==> src/rtl/aes_cbc_axis_arbiter_pkg.sv <==
// Shared types and constants for the two-channel AES-CBC stream arbiter.
// Latency: n/a (declarations only).
// Backpressure: n/a.
package aes_cbc_axis_arbiter_pkg;

  localparam int AES_BLOCK_SIZE    = 128;
  localparam int AES256_KEY_LENGTH = 256;

  // One-hot so that each state decodes from a single flop.
  typedef enum logic [2:0] {
    ST_IDLE = 3'b001,
    ST_IN   = 3'b010,
    ST_OUT  = 3'b100
  } arb_state_t;

endpackage

==> src/rtl/aes_cbc_axis_arbiter_rr.sv <==
// Two-input round-robin pick: a lone requester wins, a tie goes to the channel not served last.
// Latency: combinational; the parent registers the result.
// Backpressure: none, pure function of the request vector.
module aes_rr_arbiter2
  import aes_cbc_axis_arbiter_pkg::*;
(
  input  logic [1:0] req_i,
  input  logic       last_grant_i,
  output logic       gnt_vld_o,
  output logic       gnt_o
);

  // Channel 1 wins when it is alone, or when both ask and channel 0 was served last.
  always_comb begin
    gnt_vld_o = |req_i;
    gnt_o     = req_i[1] & (~req_i[0] | ~last_grant_i);
  end

endmodule

==> src/rtl/aes_cbc_axis_arbiter.sv <==
// Shares one AES-CBC core between two AXI-Stream requesters, one whole message at a time.
// Latency: 1 cycle to arbitrate, then combinational pass-through in both directions.
// Backpressure: granted input sees core tready; granted output drives core tready; others are held off.
module aes_cbc_axis_arbiter
  import aes_cbc_axis_arbiter_pkg::*;
#(
  parameter int AXIS_WIDTH = 8,
  parameter int CNT_WIDTH  = 16
) (
  input  logic                    clk_i,
  input  logic                    rst_n_i,
  // requester inputs
  input  logic [AXIS_WIDTH-1:0]   s0_tdata_i,
  input  logic [AXIS_WIDTH/8-1:0] s0_tkeep_i,
  input  logic                    s0_tlast_i,
  input  logic                    s0_tuser_i,
  input  logic                    s0_tvalid_i,
  output logic                    s0_tready_o,
  input  logic [AXIS_WIDTH-1:0]   s1_tdata_i,
  input  logic [AXIS_WIDTH/8-1:0] s1_tkeep_i,
  input  logic                    s1_tlast_i,
  input  logic                    s1_tuser_i,
  input  logic                    s1_tvalid_i,
  output logic                    s1_tready_o,
  // requester result streams
  output logic [AXIS_WIDTH-1:0]   m0_tdata_o,
  output logic [AXIS_WIDTH/8-1:0] m0_tkeep_o,
  output logic                    m0_tlast_o,
  output logic                    m0_tvalid_o,
  input  logic                    m0_tready_i,
  output logic [AXIS_WIDTH-1:0]   m1_tdata_o,
  output logic [AXIS_WIDTH/8-1:0] m1_tkeep_o,
  output logic                    m1_tlast_o,
  output logic                    m1_tvalid_o,
  input  logic                    m1_tready_i,
  // core input side
  output logic [AXIS_WIDTH-1:0]   core_s_tdata_o,
  output logic [AXIS_WIDTH/8-1:0] core_s_tkeep_o,
  output logic                    core_s_tlast_o,
  output logic                    core_s_tuser_o,
  output logic                    core_s_tvalid_o,
  input  logic                    core_s_tready_i,
  // core output side
  input  logic [AXIS_WIDTH-1:0]   core_m_tdata_i,
  input  logic [AXIS_WIDTH/8-1:0] core_m_tkeep_i,
  input  logic                    core_m_tlast_i,
  input  logic                    core_m_tvalid_i,
  output logic                    core_m_tready_o,
  // status
  output logic                    grant_o,
  output logic                    busy_o,
  output logic [CNT_WIDTH-1:0]    msg_cnt0_o,
  output logic [CNT_WIDTH-1:0]    msg_cnt1_o
);

  arb_state_t           state_q, state_d;
  logic                 grant_q, grant_d;
  logic                 last_grant_q, last_grant_d;
  logic [CNT_WIDTH-1:0] cnt0_q, cnt0_d, cnt1_q, cnt1_d;
  logic                 arb_vld, arb_gnt;
  logic                 in_open, out_open, in_done, out_done;

  aes_rr_arbiter2 u_rr (
    .req_i        ({s1_tvalid_i, s0_tvalid_i}),
    .last_grant_i (last_grant_q),
    .gnt_vld_o    (arb_vld),
    .gnt_o        (arb_gnt)
  );

  // The output path stays open through ST_IN as well: the core only answers after tlast,
  // so nothing arrives early, but a granted channel must never lose a beat.
  assign in_open  = (state_q == ST_IN);
  assign out_open = (state_q != ST_IDLE);
  assign in_done  = in_open & core_s_tvalid_o & core_s_tready_i & core_s_tlast_o;
  assign out_done = (state_q == ST_OUT) & core_m_tvalid_i & core_m_tready_o & core_m_tlast_i;

  // Input mux: only the granted requester reaches the core, and only while the message is inbound.
  always_comb begin
    core_s_tvalid_o = 1'b0;
    core_s_tdata_o  = '0;
    core_s_tkeep_o  = '0;
    core_s_tlast_o  = 1'b0;
    core_s_tuser_o  = 1'b0;
    s0_tready_o     = 1'b0;
    s1_tready_o     = 1'b0;
    if (in_open) begin
      if (grant_q) begin
        core_s_tvalid_o = s1_tvalid_i;
        core_s_tdata_o  = s1_tdata_i;
        core_s_tkeep_o  = s1_tkeep_i;
        core_s_tlast_o  = s1_tlast_i;
        core_s_tuser_o  = s1_tuser_i;
        s1_tready_o     = core_s_tready_i;
      end else begin
        core_s_tvalid_o = s0_tvalid_i;
        core_s_tdata_o  = s0_tdata_i;
        core_s_tkeep_o  = s0_tkeep_i;
        core_s_tlast_o  = s0_tlast_i;
        core_s_tuser_o  = s0_tuser_i;
        s0_tready_o     = core_s_tready_i;
      end
    end
  end

  // Output demux: core results go back to the granted channel; the other channel reads all zeros.
  always_comb begin
    m0_tvalid_o     = 1'b0;
    m0_tdata_o      = '0;
    m0_tkeep_o      = '0;
    m0_tlast_o      = 1'b0;
    m1_tvalid_o     = 1'b0;
    m1_tdata_o      = '0;
    m1_tkeep_o      = '0;
    m1_tlast_o      = 1'b0;
    core_m_tready_o = 1'b0;
    if (out_open) begin
      if (grant_q) begin
        m1_tvalid_o     = core_m_tvalid_i;
        m1_tdata_o      = core_m_tdata_i;
        m1_tkeep_o      = core_m_tkeep_i;
        m1_tlast_o      = core_m_tlast_i;
        core_m_tready_o = m1_tready_i;
      end else begin
        m0_tvalid_o     = core_m_tvalid_i;
        m0_tdata_o      = core_m_tdata_i;
        m0_tkeep_o      = core_m_tkeep_i;
        m0_tlast_o      = core_m_tlast_i;
        core_m_tready_o = m0_tready_i;
      end
    end
  end

  // Next state: grant from idle, close input on tlast in, release and count on tlast out.
  always_comb begin
    state_d      = state_q;
    grant_d      = grant_q;
    last_grant_d = last_grant_q;
    cnt0_d       = cnt0_q;
    cnt1_d       = cnt1_q;
    case (state_q)
      ST_IDLE: begin
        if (arb_vld) begin
          grant_d = arb_gnt;
          state_d = ST_IN;
        end
      end
      ST_IN: begin
        if (in_done) state_d = ST_OUT;
      end
      ST_OUT: begin
        if (out_done) begin
          state_d      = ST_IDLE;
          last_grant_d = grant_q;
          if (grant_q) cnt1_d = cnt1_q + CNT_WIDTH'(1);
          else         cnt0_d = cnt0_q + CNT_WIDTH'(1);
        end
      end
      default: state_d = ST_IDLE;
    endcase
  end

  // State registers; last_grant starts at 1 so channel 0 wins the first tie.
  always_ff @(posedge clk_i or negedge rst_n_i) begin
    if (!rst_n_i) begin
      state_q      <= ST_IDLE;
      grant_q      <= 1'b0;
      last_grant_q <= 1'b1;
      cnt0_q       <= '0;
      cnt1_q       <= '0;
    end else begin
      state_q      <= state_d;
      grant_q      <= grant_d;
      last_grant_q <= last_grant_d;
      cnt0_q       <= cnt0_d;
      cnt1_q       <= cnt1_d;
    end
  end

  assign busy_o     = out_open;
  assign grant_o    = grant_q;
  assign msg_cnt0_o = cnt0_q;
  assign msg_cnt1_o = cnt1_q;

endmodule

==> config.mk <==
export PLATFORM = asap7
export DESIGN_NAME = aes_cbc_axis_arbiter
export DESIGN_NICKNAME = d
export VERILOG_FILES = /design/src/rtl/aes_cbc_axis_arbiter_pkg.sv /design/src/rtl/aes_cbc_axis_arbiter_rr.sv /design/src/rtl/aes_cbc_axis_arbiter.sv
export SDC_FILE = /design/constraint.sdc
export NUM_CORES = 1
export LEC_CHECK = 0
export ABC_AREA = 1
export ABC_CLOCK_PERIOD_IN_PS = 350
export CAP_MARGIN = 20
export CORE_MARGIN = 3
export CORE_UTILIZATION = 56
export CORNER = TC
export CTS_BUF_LIST = BUFx8_ASAP7_75t_R
export CTS_CLUSTER_DIAMETER = 20
export DETAILED_ROUTE_END_ITERATION = 8
export DONT_BUFFER_PORTS = 1
export PLACE_DENSITY = 0.74
export RECOVER_POWER = 100
export SYNTH_ARGS = -nofsm -noshare
export SYNTH_HDL_FRONTEND = slang
export SYNTH_HIERARCHICAL = 1
export SYNTH_MINIMUM_KEEP_SIZE = 0
export SYNTH_SLANG_ARGS = --single-unit
==> constraint.sdc <==
# times in ps, capacitances in fF
create_clock -name clk_i -period 350 [get_ports clk_i]
set_clock_uncertainty 10 [all_clocks]
set_input_delay 17.5 -clock clk_i [delete_from_list [all_inputs] [get_ports clk_i]]
set_output_delay 17.5 -clock clk_i [all_outputs]
set_load 1 [all_outputs]
## Word-level counts from Yosys, hierarchy flattened

Cells that the tools add are included.

| operators by class | value |
|---|---|
| bitwise operators | 11 |
| muxes and demuxes | 36 |
| $add $sub $neg | 2 |
| reduce and logical (&&, ||, !) cells | 6 |
| eq/ne operators | 7 |

Operator list:

| cell | number |
|---|---|
| $mux W8 | 6 |
| $add A16 B1 Y16 const B | 2 |
| $mux W1 | 26 |
| $mux W3 | 3 |
| $pmux W3 S3 | 1 |
| $reduce_and A3 Y1 | 3 |
| $and A1 B1 Y1 | 7 |
| $ne A2 B2 Y1 const B | 2 |
| $reduce_and A2 Y1 | 2 |
| $eq A3 B1 Y1 const B | 1 |
| $eq A3 B2 Y1 const B | 1 |
| $eq A3 B3 Y1 const B | 1 |
| $ne A3 B1 Y1 const B | 1 |
| $not A1 Y1 | 3 |
| $ne A2 B1 Y1 const B | 1 |
| $reduce_or A2 Y1 | 1 |
| $or A1 B1 Y1 | 1 |

| storage, ports and cells | value |
|---|---|
| flip-flop bits (word level) | 37 |
| word-level logic and storage cells | 67 |
| bits of input ports | 40 |

## Depth between registers and ports, before layout

Gate-level depths: netlist (run 1).

| depth | value |
|---|---|
| word-level depth | 7 |
| gate-level depth with buffers | 10 |

## By module

The synthesis (run 1) kept the hierarchy.

Modules (own cells, without submodules):

| module | seq. area each (um2) | cells each | times used | area each (um2) |
|---|---|---|---|---|
| aes_cbc_axis_arbiter | 14.026 | 332 | 1 | 43.521 |
| aes_rr_arbiter2 | 0.000 | 3 | 1 | 0.262 |

## Least setup slack after synthesis (run 1)

No wires, ideal clock.

| timing path | value |
|---|---|
| path kind | flip-flop to flip-flop |
| start | reg state_q[1] |
| end | reg cnt1_q[12] (netlist: msg_cnt1_o[12]) |
| required time | 315.8 ps |
| path buffers | 2 |
| data arrival time | 229.4 ps |
| stages on the path, launching flop included | 10 |
| library setup time | 24.2 ps |
| slack | 86.4 ps |
| cells stage by stage | DFFASRHQNx1 > INVx1 > OR3x1 > BUFx6f > NAND2x2 > INVx3 > NAND2x2 > BUFx3 > OAI21x1 > OAI21x1 |

| between the ends | value |
|---|---|
| word-level cells in the longest chain between the ends | 5 |

RTL lines:

| what | RTL line | text |
|---|---|---|
| start, declared | aes_cbc_axis_arbiter.sv:56 | `arb_state_t state_q, state_d;` |
| start signal, assigned | aes_cbc_axis_arbiter.sv:171 | `state_q <= state_d;` |
| $ne A3 B1 Y1 | aes_cbc_axis_arbiter.sv:73 | `assign out_open = (state_q != ST_IDLE);` |
| $mux W1 | aes_cbc_axis_arbiter.sv:116 | `if (out_open) begin` |
| via core_m_tready_o | aes_cbc_axis_arbiter.sv:48 | `output logic core_m_tready_o,` |
| $and A1 B1 Y1 (2 in a row) | aes_cbc_axis_arbiter.sv:75 | `assign out_done = (state_q == ST_OUT) & core_m_tvalid_i & core_m_tready_o & core_m_tlast_i;` |
| $reduce_and A3 Y1 (no line) | - |  |
| end signal, assigned | aes_cbc_axis_arbiter.sv:175 | `cnt1_q <= cnt1_d;` |
| end, declared | aes_cbc_axis_arbiter.sv:59 | `logic [CNT_WIDTH-1:0] cnt0_q, cnt0_d, cnt1_q, cnt1_d;` |

The timed path passes the listed nets, and every way through them passes these cells.
A chain may end at the register's enable or synchronous reset.

## Worst setup path after layout (run 1)

| timing path | value |
|---|---|
| start | reg grant_q (netlist: grant_o) |
| end | out core_s_tdata_o[6] |

| between the ends | value |
|---|---|
| word-level cells in the longest chain between the ends | 2 |

RTL lines:

| what | RTL line | text |
|---|---|---|
| start, declared | aes_cbc_axis_arbiter.sv:57 | `logic grant_q, grant_d;` |
| start signal, assigned | aes_cbc_axis_arbiter.sv:172 | `grant_q <= grant_d;` |
| $mux W8 | aes_cbc_axis_arbiter.sv:87 | `if (grant_q) begin` |
| $mux W8 | aes_cbc_axis_arbiter.sv:86 | `if (in_open) begin` |
| end, declared | aes_cbc_axis_arbiter.sv:37 | `output logic [AXIS_WIDTH-1:0] core_s_tdata_o,` |

No other way between the ends.

==> results of run 1 <==
[power breakdown]
| group | internal, mW | switching, mW | leakage (nW) |
|---|---|---|---|
| clock | 0.0598 | 0.0442 | 1.53 |
| sequential | 0.0918 | 0.00921 | 5.31 |
| combinational | 0.0881 | 0.145 | 29.5 |
[cells in the mapped netlist]
library cell	instances
NOR3x1	1
NAND2x2	2
BUFx6f	1
DFFASRHQNx1	37
NAND3x1	10
NOR2x1	26
NOR2x2	2
AO21x1	13
INVx1	41
OR2x2	1
INVx4	2
OAI21x1	64
AND3x1	29
BUFx12f	2
XNOR2x2	2
AND2x2	28
XOR2x2	30
INVx3	1
TIEHIx1	1
INVx2	1
AOI21x1	3
NAND2x1	21
OR4x1	1
OR3x1	1
BUFx3	3
BUFx2	12
[kinds of logic after synthesis]
| family | after synthesis | share of synthesized area |
|---|---|---|
| simple gates | 122 | 0.268 |
| compound gates | 80 | 0.204 |
| other cells | 1 | 0.000999 |
| flops | 37 | 0.320 |
| xor+xnor | 32 | 0.117 |
| buf+inv | 63 | 0.0892 |
[registers in the layout, indices dropped and copies added (netlist names)]
signal        flops
grant_o           1
last_grant_q      1
msg_cnt0_o       16
msg_cnt1_o       16
state_q           3
[per-layer routing]
layer / track usage / up-vias / share of wire
M6: 0 / 0 / 0
M4: 0.0452 / 80 / 0.15
M2: 0.0874 / 1559 / 0.27
M5: 0.0394 / 0 / 0.12
M3: 0.109 / 183 / 0.45
M1: - / 1114 / -
M7: 0 / - / 0
[layout make-up]
class                           count  area (µm²)  area share
Clock inverter                      2       0.117     0.00243
Multi-Input combinational cell    234        25.7       0.537
Clock buffer                        6        1.05      0.0219
Timing Repair Buffer               19        1.50      0.0313
Inverter                           45        2.10      0.0438
Tap cell                           62        1.81      0.0377
Tie cell                           37        1.62      0.0337
Sequential cell                    37        14.0       0.292
[how the worst max path moves through the flow]
stage / slack [ps] / to / start
floorplan: 86 / msg_cnt1_o[12]$_DFFE_PN0P_ / state_q[1]$_DFFE_PN0P_
global placement: 68 / msg_cnt1_o[15]$_DFFE_PN0P_ / grant_o$_DFFE_PN0P_
CTS: 24 / core_s_tdata_o[6] / grant_o$_DFFE_PN0P_
global route: 3 / core_s_tdata_o[7] / grant_o$_DFFE_PN0P_
detailed placement: 65 / msg_cnt1_o[12]$_DFFE_PN0P_ / grant_o$_DFFE_PN0P_
finish: 21 / core_s_tdata_o[6] / grant_o$_DFFE_PN0P_
[placed cells by master, fill, tap and decap left out]
master,n
OAI21x1,64
BUFx3,3
INVx2,1
AOI21x1,3
BUFx6f,1
AND2x2,28
XOR2x2,30
NOR2x1,26
TIEHIx1,37
AND3x1,29
NOR2x2,2
BUFx8,6
BUFx2,15
INVx3,2
XNOR2x2,2
AO21x1,13
DFFASRHQNx1,37
NAND2x1,22
OR4x1,1
NAND3x1,10
OR3x1,1
OR2x2,1
NOR3x1,1
INVx4,2
INVx1,42
NAND2x2,1
[what timing repair did]
action                                  4_1_cts  5_1_grt
resized for setup                             0        1
hold endpoints to repair                     41        0
hold buffers                                 12        0
endpoints found under the setup margin        0       10
==> results.sh, run 1 <==
export IMPL_dp_slack_ps=65.3
export IMPL_routed_wl_um=1050
export IMPL_grt_max_degree=42
export IMPL_htree_num_levels=2
export IMPL_gp_congestion=0.523
export IMPL_critPathMaxFanout=41
export IMPL_ant_nets=0
export IMPL_utilization=0.651
export IMPL_synth_distinct_cells=26
export IMPL_cts_tree="built"
export IMPL_area_growth_pct=9.56
export IMPL_cp_slowest_cell="DFFASRHQNx1"
export IMPL_cts_root_buf="BUFx8"
export IMPL_hpwl_um=858
export IMPL_cp_cell_sequence="BUFx6f -> INVx3 -> BUFx3 -> AO21x1 -> AND2x2"
export IMPL_rsz0062_at_grt="no"
export IMPL_cts_setup_buffers=0
export IMPL_fin_nets=419
export IMPL_maxSlewViolCount=0
export IMPL_viasPerCell=6.64
export IMPL_numClockSinks=37
export IMPL_drc=0
export IMPL_wl_per_cell_um=2.38
export IMPL_vias=2936
export IMPL_synth_area_um2=43.8
export IMPL_core_um2=73.7
export IMPL_stdcell_area_um2=48.0
export IMPL_fmax_ghz=3.04
export IMPL_numCtsBuffers=5
export IMPL_ys_seq_area_frac=0.320
export IMPL_worstReg2RegStart="grant_o$_DFFE_PN0P_"
export IMPL_wl_m3_um=470
export IMPL_r2r_setup_slack_ps=30
export IMPL_path_buf_inv=3
export IMPL_start_util=0.594
export IMPL_synth_top_cell_area_share=0.320
export IMPL_whs_ps=1.85
export IMPL_first_iter_violations=72
export IMPL_status="finished, final reports clean"
export IMPL_p_leak_nw=36.3
export IMPL_io_buffers=0
export IMPL_grt_pass1_wl_um=1590
export IMPL_required_ps=323
export IMPL_dieWidth_um=14.8
export IMPL_wl_m4_um=161
export IMPL_drive_gt1_frac=0.247
export IMPL_clockBufferDepth=2
export IMPL_setup_slack_ps=21.3
export IMPL_hold_viol=0
export IMPL_arrival_ps=301
export IMPL_ys_ff_latch=37
export IMPL_grt_overflow_total=0
export IMPL_critPathLaunchType="register"
export IMPL_worstSetupEndpointType="output pin"
export IMPL_critical_path_depth=5
export IMPL_slew_headroom=0.473
export IMPL_synth_area_top_cells="DFFASRHQNx1 32%, OAI21x1 17%, XOR2x2 11%"
export IMPL_wl_m2_um=288
export IMPL_dp_cells=422
export IMPL_die_area_um2=220
export IMPL_final_cell_count_no_fill=442
export IMPL_fin_tns_setup_ps=0
export IMPL_yosys_warnings=33
export IMPL_ir_worst_vdd_uv=3660
export IMPL_path_clk_slew_ps=16
export IMPL_fin_crit_ps=329
export IMPL_power_density_mw_per_mm2=9120
export IMPL_syn_avg_cell_area_um2=0.131
export IMPL_setup_viol=0
export IMPL_fill_cells=400
export IMPL_crit_path_max_incr_delay_ps=71
export IMPL_grt_usage=0.0566
export IMPL_maxCapViolCount=0
export IMPL_antenna_cells=0
export IMPL_power_mw=0.438
export IMPL_reg2reg_depth=8
export IMPL_period_share=0.939
export IMPL_synth_area_leader_cell="DFFASRHQNx1"
export IMPL_r2r_end="msg_cnt1_o[5]$_DFFE_PN0P_"
export IMPL_ioPinCount=111
export IMPL_worstHoldPathType="input pin to asynchronous set/reset pin"
export IMPL_cp_top_family="buffers and inverters"
export IMPL_dpl_cell_area_um2=46.0
export IMPL_clock_latency_ps=48
export IMPL_synthCells=335
export IMPL_grt_pass1_vias=2822
export IMPL_die_h_um=14.8
export IMPL_crit_type="register to output pin"
export IMPL_worst_slew_pin_slew_ps=169
export IMPL_fp_row_count=31
export IMPL_drtPass1Iterations=4
(Power assumes the default switching activity.)
==> run 2: changes to the inputs <==
--- a/config.mk
+++ b/config.mk
@@ -8,14 +8,16 @@
 export ABC_AREA = 1
 export ABC_CLOCK_PERIOD_IN_PS = 350
 export CAP_MARGIN = 20
+export CELL_PAD_IN_SITES_DETAIL_PLACEMENT = 0
+export CELL_PAD_IN_SITES_GLOBAL_PLACEMENT = 1
 export CORE_MARGIN = 3
-export CORE_UTILIZATION = 56
+export CORE_UTILIZATION = 49
 export CORNER = TC
-export CTS_BUF_LIST = BUFx8_ASAP7_75t_R
+export CTS_BUF_LIST = BUFx16f_ASAP7_75t_R
 export CTS_CLUSTER_DIAMETER = 20
 export DETAILED_ROUTE_END_ITERATION = 8
 export DONT_BUFFER_PORTS = 1
-export PLACE_DENSITY = 0.74
+export PLACE_DENSITY_LB_ADDON = 0.1
 export RECOVER_POWER = 100
 export SYNTH_ARGS = -nofsm -noshare
 export SYNTH_HDL_FRONTEND = slang
==> run 2 against run 1 <==
Register-to-register slack better by 8 ps. Utilization down 9.0 points. Cell area up 0.85%. Via count up 0.37%.
==> results.sh, run 2 (synthesis gave the netlist of run 1 again) <==
export IMPL_status="finished, final reports clean"
export IMPL_io_buffers=0
export IMPL_die_h_um=15.5
export IMPL_reg2reg_depth=8
export IMPL_cts_root_buf="BUFx16f"
export IMPL_cp_slowest_cell="DFFASRHQNx1"
export IMPL_drive_gt1_frac=0.239
export IMPL_die_area_um2=239
export IMPL_ir_worst_vdd_uv=4450
export IMPL_fmax_ghz=3.11
export IMPL_p_leak_nw=37.0
export IMPL_pwr_share_comb=0.469
export IMPL_area_growth_pct=10.5
export IMPL_drtPass1Iterations=2
export IMPL_r2r_setup_slack_ps=38
export IMPL_critPathMaxFanout=17
export IMPL_worstSetupEndpointType="output pin"
export IMPL_cp_cell_sequence="BUFx2 -> INVx2 -> BUFx3 -> AO21x1 -> AND2x2"
export IMPL_hold_viol=0
export IMPL_fin_crit_ps=322
export IMPL_seqPwrFrac=0.211
export IMPL_r2r_end="msg_cnt0_o[15]$_DFFE_PN0P_"
export IMPL_worst_slew_pin_slew_ps=184
export IMPL_clock_latency_ps=40
export IMPL_crit_type="register to output pin"
export IMPL_worstReg2RegStart="grant_o$_DFFE_PN0P_"
export IMPL_fin_nets=415
export IMPL_rsz0062_at_grt="no"
export IMPL_hold_path_depth=4
export IMPL_fp_row_count=34
export IMPL_maxCapViolCount=0
export IMPL_drc=0
export IMPL_final_cell_count_no_fill=444
export IMPL_start_util=0.508
export IMPL_grt_pass1_vias=2797
export IMPL_routed_wl_um=1070
export IMPL_final_common_cell="OAI21x1"
export IMPL_numClockSinks=37
export IMPL_sw_frac_of_total=0.427
export IMPL_fill_cells=510
export IMPL_required_ps=323
export IMPL_slew_headroom=0.424
export IMPL_final_cell_mix="64 x OAI21x1, 41 x INVx1, 37 x DFFASRHQNx1, 37 x TIEHIx1, 30 x XOR2x2"
export IMPL_grt_usage=0.0526
export IMPL_critPathLaunchType="register"
export IMPL_maxSlewViolCount=0
export IMPL_first_iter_violations=64
export IMPL_internal_power_mw=0.278
export IMPL_dp_cells=430
export IMPL_gp_congestion=0.524
export IMPL_ant_nets=0
export IMPL_antenna_cells=0
export IMPL_htree_num_levels=2
export IMPL_path_buf_inv=3
export IMPL_hpwl_um=871
export IMPL_hold_end="state_q[1]$_DFFE_PN0P_"
export IMPL_vias=2947
export IMPL_wl_per_cell_um=2.40
export IMPL_crit_path_max_incr_delay_ps=74
export IMPL_arrival_ps=294
export IMPL_dpl_cell_area_um2=46.3
export IMPL_switchingPower_mw=0.207
export IMPL_path_clk_slew_ps=10
export IMPL_numCtsBuffers=5
export IMPL_stdcell_area_um2=48.4
export IMPL_grt_max_degree=38
export IMPL_min_from="s1_tlast_i"
export IMPL_critPathLaunch="grant_o$_DFFE_PN0P_"
export IMPL_setup_viol=0
export IMPL_grt_pass1_wl_um=1590
export IMPL_ioPinCount=111
export IMPL_clock_power_share=0.321
export IMPL_power_density_mw_per_mm2=10000
export IMPL_dieWidth_um=15.5
export IMPL_grt_overflow_total=0
export IMPL_clockBufferDepth=2
export IMPL_period_share=0.920
export IMPL_fin_tns_setup_ps=0
export IMPL_viasPerCell=6.64
export IMPL_cts_tree="built"
export IMPL_cp_top_family="buffers and inverters"
export IMPL_core_um2=86.3
export IMPL_worstHoldPathType="input pin to register"
==> run 2: changes by cell type in the layout (fill, tap and decap cells not counted), sizes merged <==
cell	delta
BUF	-5
INV	+1
==> run 2: layout make-up <==
class	instances	area, µm²	share of cell area
multi-input combinational	234	25.7	0.531
clock inverter	3	0.204	0.00422
clock buffer	5	1.60	0.0332
tap	68	1.98	0.0410
timing repair buffer	15	1.17	0.0241
inverter	45	2.08	0.0431
tie	37	1.62	0.0335
sequential	37	14.0	0.290
==> run 2: power by group through the flow <==
stage | Sequential (mW) | Clock, mW | Combinational [mW]
after detailed placement | 0.104 | 0 | 0.231
after CTS | 0.102 | 0.157 | 0.236
final | 0.102 | 0.155 | 0.227
after global routing | 0.103 | 0.162 | 0.242
after floorplan | 0.100 | 0 | 0.213
after global placement | 0.103 | 0 | 0.230
==> run 2: repair_timing <==
item | 4_1_cts | 5_1_grt
hold endpoints to repair | 40 | 0
gates resized for setup | 0 | 0
hold buffers | 6 | 0
setup buffers | 0 | 0
==> run 2: worst max-delay path by stage <==
stage	slack, ps	to	depth (start not counted)
2_1_floorplan	86	msg_cnt1_o[12]$_DFFE_PN0P_	9
3_5_place_dp	60	msg_cnt0_o[5]$_DFFE_PN0P_	8
3_3_place_gp	68	msg_cnt0_o[10]$_DFFE_PN0P_	8
5_1_grt	14	core_s_tdata_o[3]	5
4_1_cts	35	core_s_tdata_o[6]	5
6_report	28	core_s_tkeep_o	5
==> run 2: layer usage <==
metal  vias up  global-route usage  routed length, µm
M3         183              0.0988                474
M5           0              0.0341                129
M1        1106                   -                  -
M4          87              0.0427                156
M7           -                   0                  0
M2        1571              0.0850                305
M6           0                   0                  0
==> run 2: worst min-delay path, cell delays in order <==
cell	delay (ps)
AOI21x1	9
OAI21x1	11
BUFx2	19
NAND2x1	8
==> run 2: per-stage QoR <==
step / hold WS (ps) / worst slack, ps / util / power [mW]
6_report: 2.65 / 28.1 / 0.561 / 0.484
2_1_floorplan: -19.2 / 86.4 / - / 0.314
3_5_place_dp: -12.4 / 60.2 / 0.537 / 0.335
4_1_cts: 1.62 / 35.4 / 0.563 / 0.496
5_1_grt: 3.79 / 14.1 / 0.561 / 0.507
3_3_place_gp: -12.4 / 67.8 / 0.537 / 0.333
==> run 3: changes to the inputs <==
--- a/config.mk
+++ b/config.mk
@@ -6,12 +6,12 @@
 export NUM_CORES = 1
 export LEC_CHECK = 0
 export ABC_AREA = 1
-export ABC_CLOCK_PERIOD_IN_PS = 350
+export ABC_CLOCK_PERIOD_IN_PS = 260
 export CAP_MARGIN = 20
 export CELL_PAD_IN_SITES_DETAIL_PLACEMENT = 0
 export CELL_PAD_IN_SITES_GLOBAL_PLACEMENT = 1
 export CORE_MARGIN = 3
-export CORE_UTILIZATION = 49
+export CORE_UTILIZATION = 44
 export CORNER = TC
 export CTS_BUF_LIST = BUFx16f_ASAP7_75t_R
 export CTS_CLUSTER_DIAMETER = 20
==> constraint.sdc (replaced) <==
# times in ps, capacitances in fF
create_clock -name clk_i -period 260 [get_ports clk_i]
set_clock_uncertainty 10 [all_clocks]
set_input_delay 13 -clock clk_i [delete_from_list [all_inputs] [get_ports clk_i]]
set_output_delay 13 -clock clk_i [all_outputs]
set_load 1 [all_outputs]
==> run 3 against run 2 <==
The run now ends with negative setup slack unresolved. Global-route usage is 0.088 points higher. Utilization is 0.42 points higher. Non-clock buffer count is 43 higher. Total power is 70% higher. First-iteration DRC count is 17% lower. Critical endpoint is now msg_cnt1_o[0]$_DFFE_PN0P_. Largest power group unchanged.
==> results.sh, run 3 (synthesis gave the netlist of run 1 again) <==
export IMPL_status="finished with violations"
export IMPL_violations="negative setup slack"
export IMPL_grt_max_degree=38
export IMPL_wl_m4_um=157
export IMPL_ioPinCount=111
export IMPL_critPathLaunchType="register"
export IMPL_ir_worst_vdd_uv=6190
export IMPL_fmax_ghz=3.72
export IMPL_cts_root_buf="BUFx16f"
export IMPL_power_mw=0.825
export IMPL_fin_nets=460
export IMPL_wl_per_cell_um=2.38
export IMPL_critPathMaxFanout=4
export IMPL_whs_ps=0.124
export IMPL_dpl_cell_area_um2=48.8
export IMPL_core_um2=96.6
export IMPL_cts_tree="built"
export IMPL_first_iter_violations=53
export IMPL_drive_gt1_frac=0.335
export IMPL_ant_nets=0
export IMPL_worstHoldPathType="input pin to register"
export IMPL_clock_latency_ps=40
export IMPL_slew_headroom=0.475
export IMPL_path_clk_slew_ps=10
export IMPL_dieWidth_um=16.0
export IMPL_dp_slack_ps=-13.0
export IMPL_wl_m3_um=541
export IMPL_grt_overflow_total=0
export IMPL_grt_pass1_wl_um=1740
export IMPL_die_h_um=16.0
export IMPL_grt_pass1_vias=3009
export IMPL_viasPerCell=6.33
export IMPL_arrival_ps=282
export IMPL_maxSlewViolCount=0
export IMPL_vias=3120
export IMPL_worst_slew_pin_slew_ps=168
export IMPL_final_cell_mix="64 x OAI21x1, 39 x INVx1, 37 x DFFASRHQNx1, 37 x TIEHIx1, 30 x XOR2x2"
export IMPL_setup_slack_ps=-8.64
export IMPL_stdcell_area_um2=54.6
export IMPL_crit_type="register to register"
export IMPL_die_area_um2=255
export IMPL_drtPass1Iterations=4
export IMPL_hold_viol=0
export IMPL_drc=0
export IMPL_p_leak_nw=47.9
export IMPL_routed_wl_um=1170
export IMPL_numClockSinks=37
export IMPL_period_share=1.03
export IMPL_io_buffers=0
export IMPL_rsz0062_at_grt="yes"
export IMPL_fin_crit_ps=269
export IMPL_start_util=0.453
export IMPL_hpwl_um=895
export IMPL_clockBufferDepth=2
export IMPL_power_density_mw_per_mm2=15100
export IMPL_wl_m2_um=362
export IMPL_setup_viol=30
export IMPL_final_common_cell="OAI21x1"
export IMPL_maxCapViolCount=0
export IMPL_required_ps=273
export IMPL_antenna_cells=0
export IMPL_htree_num_levels=2
export IMPL_area_growth_pct=24.6
export IMPL_grt_usage=0.0535
export IMPL_fp_row_count=36
export IMPL_worstSetupEndpointType="register"
export IMPL_gp_congestion=0.518
export IMPL_fin_tns_setup_ps=-107
export IMPL_numCtsBuffers=5
[run 3: changes by cell type in the layout (fill, tap and decap cells not counted), moves of 2 or more]
cell and delta:
INVx8 +2, INVx1 -2, BUFx12f +5, BUFx2 +12, BUFx4f +2, AND3x4 +2
BUFx3 +15, BUFx6f +6, AND3x1 -2, INVx3 +2
[run 3: critical path, stage by stage, from the launching register on]
cell	delay, ps
DFFASRHQNx1	60
INVx1	18
OR3x1	39
NAND2x2	19
INVx3	11
NAND2x2	22
NOR2x2	19
BUFx3	21
XOR2x2	31
[run 3: per-layer routing]
| metal | vias up | track usage | share of wire |
|---|---|---|---|
| M7 | - | 0 | 0 |
| M6 | 0 | 0 | 0 |
| M5 | 0 | 0.0268 | 0.094 |
| M4 | 78 | 0.0393 | 0.13 |
| M3 | 184 | 0.106 | 0.46 |
| M2 | 1662 | 0.0908 | 0.31 |
| M1 | 1196 | - | - |
[run 3: cell type report]
cell class,count,area (µm²)
clock buffers,5,1.60
tie cells,37,1.62
repair inverters,2,0.204
repair buffers,58,6.42
fillers,574,42.0
multi-input cells,234,26.1
clock inverters,3,0.219
well taps,72,2.10
inverters,45,2.29
flip-flops and latches,37,14.0
[run 3: final timing paths]
check | start | endpoint | slack [ps] | cells after the start
max | state_q[2]$_DFFE_PN0P_ | msg_cnt1_o[0]$_DFFE_PN0P_ | -9 | 8
min | core_m_tlast_i | state_q[2]$_DFFE_PN0P_ | 0.1 | 4
max reg2reg | state_q[2]$_DFFE_PN0P_ | msg_cnt1_o[0]$_DFFE_PN0P_ | -9 | 8
min reg2reg | last_grant_q$_DFFE_PN1P_ | last_grant_q$_DFFE_PN1P_ | 65 | 2
max in group asynchronous | rst_n_i | state_q[0]$_DFFE_PN1P_ | 154 | 2
min in group asynchronous | rst_n_i | msg_cnt0_o[13]$_DFFE_PN0P_ | 12 | 2
[run 3: report_power, final]
group	switching [mW]	internal, mW	leakage (nW)	total, mW
Sequential	0.0102	0.124	5.31	0.134
Combinational	0.238	0.239	39.8	0.478
Clock	0.0758	0.137	2.79	0.213
Total	0.324	0.500	47.9	0.825
[run 3: repair_timing]
| action | CTS | global route |
|---|---|---|
| cloned | 5 | 1 |
| setup buffers | 9 | 2 |
| setup endpoints to repair | 59 | 70 |
| pin swaps | 21 | 15 |
| hold buffers | 10 | 0 |
| endpoints found under the hold margin | 41 | 0 |
| resized for setup | 23 | 20 |
[run 3: stage by stage]
| step | util | instances |
|---|---|---|
| floorplan | - | 371 |
| global placement | 0.506 | 458 |
| detailed placement | 0.506 | 458 |
| CTS | 0.553 | 490 |
| global route | 0.565 | 493 |
| finish | 0.565 | 493 |
